<file path="src/rtl/multimode_ring_counter.sv">
// Ring / Johnson shift counter with bidirectional stepping, parallel load,
// sequence position tracking, and illegal-state detection with self-correction.
module multimode_ring_counter #(
  parameter int WIDTH = 8,
  parameter int IDXW  = $clog2(2*WIDTH)
) (
  input  logic             clk,
  input  logic             reset,
  input  logic             en,
  input  logic             mode,
  input  logic             dir,
  input  logic             load,
  input  logic [WIDTH-1:0] load_data,
  output logic [WIDTH-1:0] count_out,
  output logic [IDXW-1:0]  step_idx,
  output logic             wrap,
  output logic             illegal
);

  logic [WIDTH-1:0] count_q, count_d;
  logic [IDXW-1:0]  step_q, step_d;
  logic             wrap_q, wrap_d;
  logic             mode_q, mode_d;

  logic [WIDTH-1:0] count_inc, count_inv, count_inv_inc, count_dec;
  logic             ring_ok, johnson_ok;
  logic [IDXW-1:0]  last_idx;

  function automatic logic [WIDTH-1:0] start_state(input logic m);
    return m ? '0 : WIDTH'(1);
  endfunction

  // Johnson legality: a run of ones anchored at bit 0 is 0..01..1 (x & (x+1) == 0);
  // a run anchored at the MSB is the complement of that form.
  always_comb begin
    count_inc     = count_q + WIDTH'(1);
    count_dec     = count_q - WIDTH'(1);
    count_inv     = ~count_q;
    count_inv_inc = count_inv + WIDTH'(1);
    ring_ok       = (count_q != '0) && ((count_q & count_dec) == '0);
    johnson_ok    = ((count_q & count_inc) == '0) || ((count_inv & count_inv_inc) == '0);
    illegal       = mode_q ? !johnson_ok : !ring_ok;
  end

  assign last_idx = mode_q ? IDXW'(2*WIDTH-1) : IDXW'(WIDTH-1);

  always_comb begin
    count_d = count_q;
    step_d  = step_q;
    wrap_d  = 1'b0;
    mode_d  = mode_q;
    if (load) begin
      count_d = load_data;
      step_d  = '0;
    end else if (mode != mode_q) begin
      mode_d  = mode;
      count_d = start_state(mode);
      step_d  = '0;
    end else if (en && illegal) begin
      count_d = start_state(mode_q);
      step_d  = '0;
    end else if (en) begin
      if (!dir) begin
        count_d = {count_q[WIDTH-2:0], mode_q ? ~count_q[WIDTH-1] : count_q[WIDTH-1]};
        if (step_q == last_idx) begin
          step_d = '0;
          wrap_d = 1'b1;
        end else begin
          step_d = step_q + IDXW'(1);
        end
      end else begin
        count_d = {mode_q ? ~count_q[0] : count_q[0], count_q[WIDTH-1:1]};
        if (step_q == '0) begin
          step_d = last_idx;
          wrap_d = 1'b1;
        end else begin
          step_d = step_q - IDXW'(1);
        end
      end
    end
  end

  // Reset adopts the mode input directly so the counter comes up in the requested sequence.
  always_ff @(posedge clk) begin
    if (reset) begin
      mode_q  <= mode;
      count_q <= start_state(mode);
      step_q  <= '0;
      wrap_q  <= 1'b0;
    end else begin
      mode_q  <= mode_d;
      count_q <= count_d;
      step_q  <= step_d;
      wrap_q  <= wrap_d;
    end
  end

  assign count_out = count_q;
  assign step_idx  = step_q;
  assign wrap      = wrap_q;

endmodule

</file>
<file path="config.mk">
export PLATFORM = ihp-sg13g2
export DESIGN_NAME = multimode_ring_counter
export DESIGN_NICKNAME = d
export VERILOG_FILES = /design/src/rtl/multimode_ring_counter.sv
export SDC_FILE = /design/constraint.sdc
export NUM_CORES = 1
export LEC_CHECK = 0
export BUFFER_PORTS_ARGS = -buffer_cell sg13g2_buf_2
export CAP_MARGIN = 20
export CORE_AREA = 25 25 88 91
export DETAILED_ROUTE_END_ITERATION = 8
export DIE_AREA = 0 0 113 116
export PLACE_DENSITY = 0.78
export SLEW_MARGIN = 20
export SYNTH_ARGS = -nofsm -noshare
export SYNTH_HDL_FRONTEND = slang
export SYNTH_SLANG_ARGS = --single-unit
</file>
<file path="constraint.sdc">
create_clock -name clk -period 4.3 [get_ports clk]
set_clock_uncertainty 0.1 [all_clocks]
set_input_delay 0.215 -clock clk [delete_from_list [all_inputs] [get_ports clk]]
set_output_delay 0.215 -clock clk [all_outputs]
set_load 0.03 [all_outputs]
</file>
==> summary.md <==
| Metric | Value |
|---|---|
| Status | finished, final reports clean |
| Fin worst setup slack | 2.56 ns |
| Largest net degree at the start of global routing | 9 |
| Hold buffer count at CTS | 0 |
| Core area | 0.00401 mm² |
| # placed instances | 188 |
| Max IR drop VDD | 0.000692 V |
| Clk sink count | 14 |
| Die area | 0.0131 mm² |
| Fin nets | 207 |
| Num tapcells | 0 |
| Slew Limit Fails | 0 |
| Sequential fraction of the synthesis area | 33.7% |
| Postcts setup bufs | 0 |
| Hold path depth | 3 |
| Critical path launch point type | flip-flop |
| Synth warn | 1 |
| Fin area | 0.00234 mm² |
| # port buffers | 27 |
| Max Clk Rate | 576 MHz |
| Top FF cell, synth | dfrbpq_1 |
| PD cells | 128 mW/mm² |
| Count leader, synth | o21ai_1 |
| FP Rows | 17 |
| Fraction of layout cells with a size suffix above 1 | 16.8% |
| Clock Path Buffers | 2 |
| Clock transition at the registers of the reported paths | 0.08 ns |
| Wire per inst | 23.6 µm |
| Yosys reg bits | 14 |
| Max-fanout violation count | 0 |
| Maxcap violations | 0 |
| Initial Utilization | 50.7% |
| Total track usage | 4.99% |
| Vias in the first global route | 1173 |
| Synth area leaders | dfrbpq_1 (34%), o21ai_1 (8.0%), nor2_1 (5.4%), a22oi_1 (5.3%), mux2_1 (4.5%) |
| Vias per cell | 6.14 |
| Top Ports | 28 |
| Reg2reg end | wrap |
| Non-filler cells, final | 191 |
| Final worst path period need | 1.74 ns |
| Endpoints failing hold | 0 |
| Synth cell count leaders | o21ai_1 (18), nor2_1 (15), dfrbpq_1 (14), nand2_1 (11) |
| R2R Setup Slk | 2.57 ns |
| Leading area contributor after synthesis | dfrbpq_1 |
| Worst Path Max Fanout | 8 |
| Avg Synthesized Cell Area | 13.8 µm² |
| TritonCTS Buffers | 3 |
| Period utilization | 40.4% |
| Setup TNS | 0 ns |
| Grt ovf | 0 |
| Global-route wire length before repair | 7.41 mm |
| Hold Path End | count_out[3] |
| Initial antenna violation count | 0 |
| Chip Width | 113 µm |
| Hold path startpoint | load_data[3] |
| Crit. End Element | output port |
| Initial drt markers | 122 |
| RSZ-0062 raised after global routing | false |
| R2R Path Start | count_out[0] |
| Area of the multi-input gates | 0.00114 mm² |
| Count of cell types in the netlist | 29 |
| Worst Tran Pin Value | 0.318 ns |
| Hold crit path type | in -> reg |
| Reg area | 686 µm² |
| Synthesized netlist cell count | 147 |
| GP Congestion | 0.510 |
| Critical path required time | 3.98 ns |
| Fillers | 235 |
| Worst EP arrival | 1.42 ns |
| Pre-CTS WS | 2.62 ns |
| Slew margin rel. | 87.3% |
| Die H | 116 µm |
| Ant. Diodes | 0 |
| Worst-skew pair later-pin latency | 0.18 ns |
| First-pass DRT Iterations | 4 |
| Mapped cell area | 0.00203 mm² |
| Crit Path Class | reg -> out |
| Worst reg2reg path depth | 7 |
| Placed cell area | 0.00231 mm² |
| Cell at the root of the clock tree | buf_2 |
| CTS tree | done |
| Hpwl dp | 3.72 mm |
| Top-area cell type share of the netlist area | 33.7% |
| Post-Route WL | 4.50 mm |
| Vias | 1172 |
| H-tree Lvls | 1 |
| Setup Viol. Count Final | 0 |
| Resize count post-CTS | 0 |
| Final antenna-violating net count | 0 |
| Lkg Pwr | 112 nW |
| DRC Markers | 0 |
| Synth-to-Final Area Change | 15.0% |
==> placed cells by master (no fill, tap or decap) <==
cell type / count
a21o_1: 1
a21oi_1: 8
a221oi_1: 3
a22oi_1: 10
and2_1: 1
buf_1: 12
buf_2: 30
dfrbpq_1: 14
inv_1: 10
mux2_1: 5
nand2_1: 11
nand2b_1: 2
nand3_1: 6
nand3b_1: 1
nand4_1: 6
nor2_1: 15
nor2b_1: 4
nor3_1: 3
nor4_1: 3
nor4_2: 2
o21ai_1: 18
or2_1: 3
or4_1: 2
tiehi: 14
xnor2_1: 3
xor2_1: 4
==> power by group <==
part | internal, mW | switching, mW | total, mW
sequential | 0.182 | 0.00544 | 0.187
combinational | 0.0272 | 0.0449 | 0.0721
clock | 0.0141 | 0.0259 | 0.0401
total | 0.223 | 0.0763 | 0.299
==> flip-flops by register name, summed over array words and instances (netlist names) <==
| register | cells |
|---|---|
| count_out | 8 |
| step_idx | 4 |
| wrap | 1 |
| mode_q | 1 |
==> routing by layer <==
metal	wire length [µm]	GRT usage, %	up-vias
Metal1	-	-	606
Metal2	2330	12.6	532
Metal3	2030	7.84	32
Metal4	134	0	2
Metal5	3	0	-
==> critical path, stage by stage (launching register included) <==
cell and delay [ns]:
dfrbpq_1 0.22, buf_1 0.16, nor4_2 0.26, nand4_1 0.18, nand4_1 0.12, nor3_1 0.06
a21o_1 0.12, buf_2 0.12
==> per-stage QoR <==
step | power [mW] | hold WS (ns) | util, %
4_1_cts | 0.300 | 0.115 | 58.3
3_3_place_gp | 0.260 | 0.227 | 57.6
5_1_grt | 0.314 | 0.116 | 58.3
2_1_floorplan | 0.247 | 0.242 | -
6_report | 0.299 | 0.127 | 58.3
3_5_place_dp | 0.262 | 0.230 | 57.6
==> worst max-delay path by stage <==
stage / depth (start not counted) / from / to / slack [ns]
after floorplan: 8 / count_out[0] / wrap / 2.79
after global placement: 7 / count_out[5] / wrap / 2.75
after detailed placement: 7 / count_out[0] / wrap / 2.62
after CTS: 7 / count_out[0] / illegal / 2.58
after global routing: 7 / count_out[0] / illegal / 2.39
final: 7 / count_out[0] / illegal / 2.56
==> cell type report <==
type                            count  share of cell area (%)
Clock buffer                        3                    1.16
Timing Repair Buffer               39                    14.2
Sequential cell                    14                    29.3
Multi-Input combinational cell    111                    48.6
Inverter                           10                    2.33
Tie cell                           14                    4.34
==> cells by family (layout without fill, tap and decap cells) <==
family / Yosys count / after routing / synth area share [%]
simple gates: 59 / 59 / 26.8
compound gates: 40 / 40 / 19.7
buf+inv: 21 / 52 / 9.99
flops: 14 / 14 / 33.7
xor+xnor: 7 / 7 / 5.00
mux: 5 / 5 / 4.46
other cells: 1 / 14 / 0.357
No activity file was read; power rests on OpenSTA's default activity.
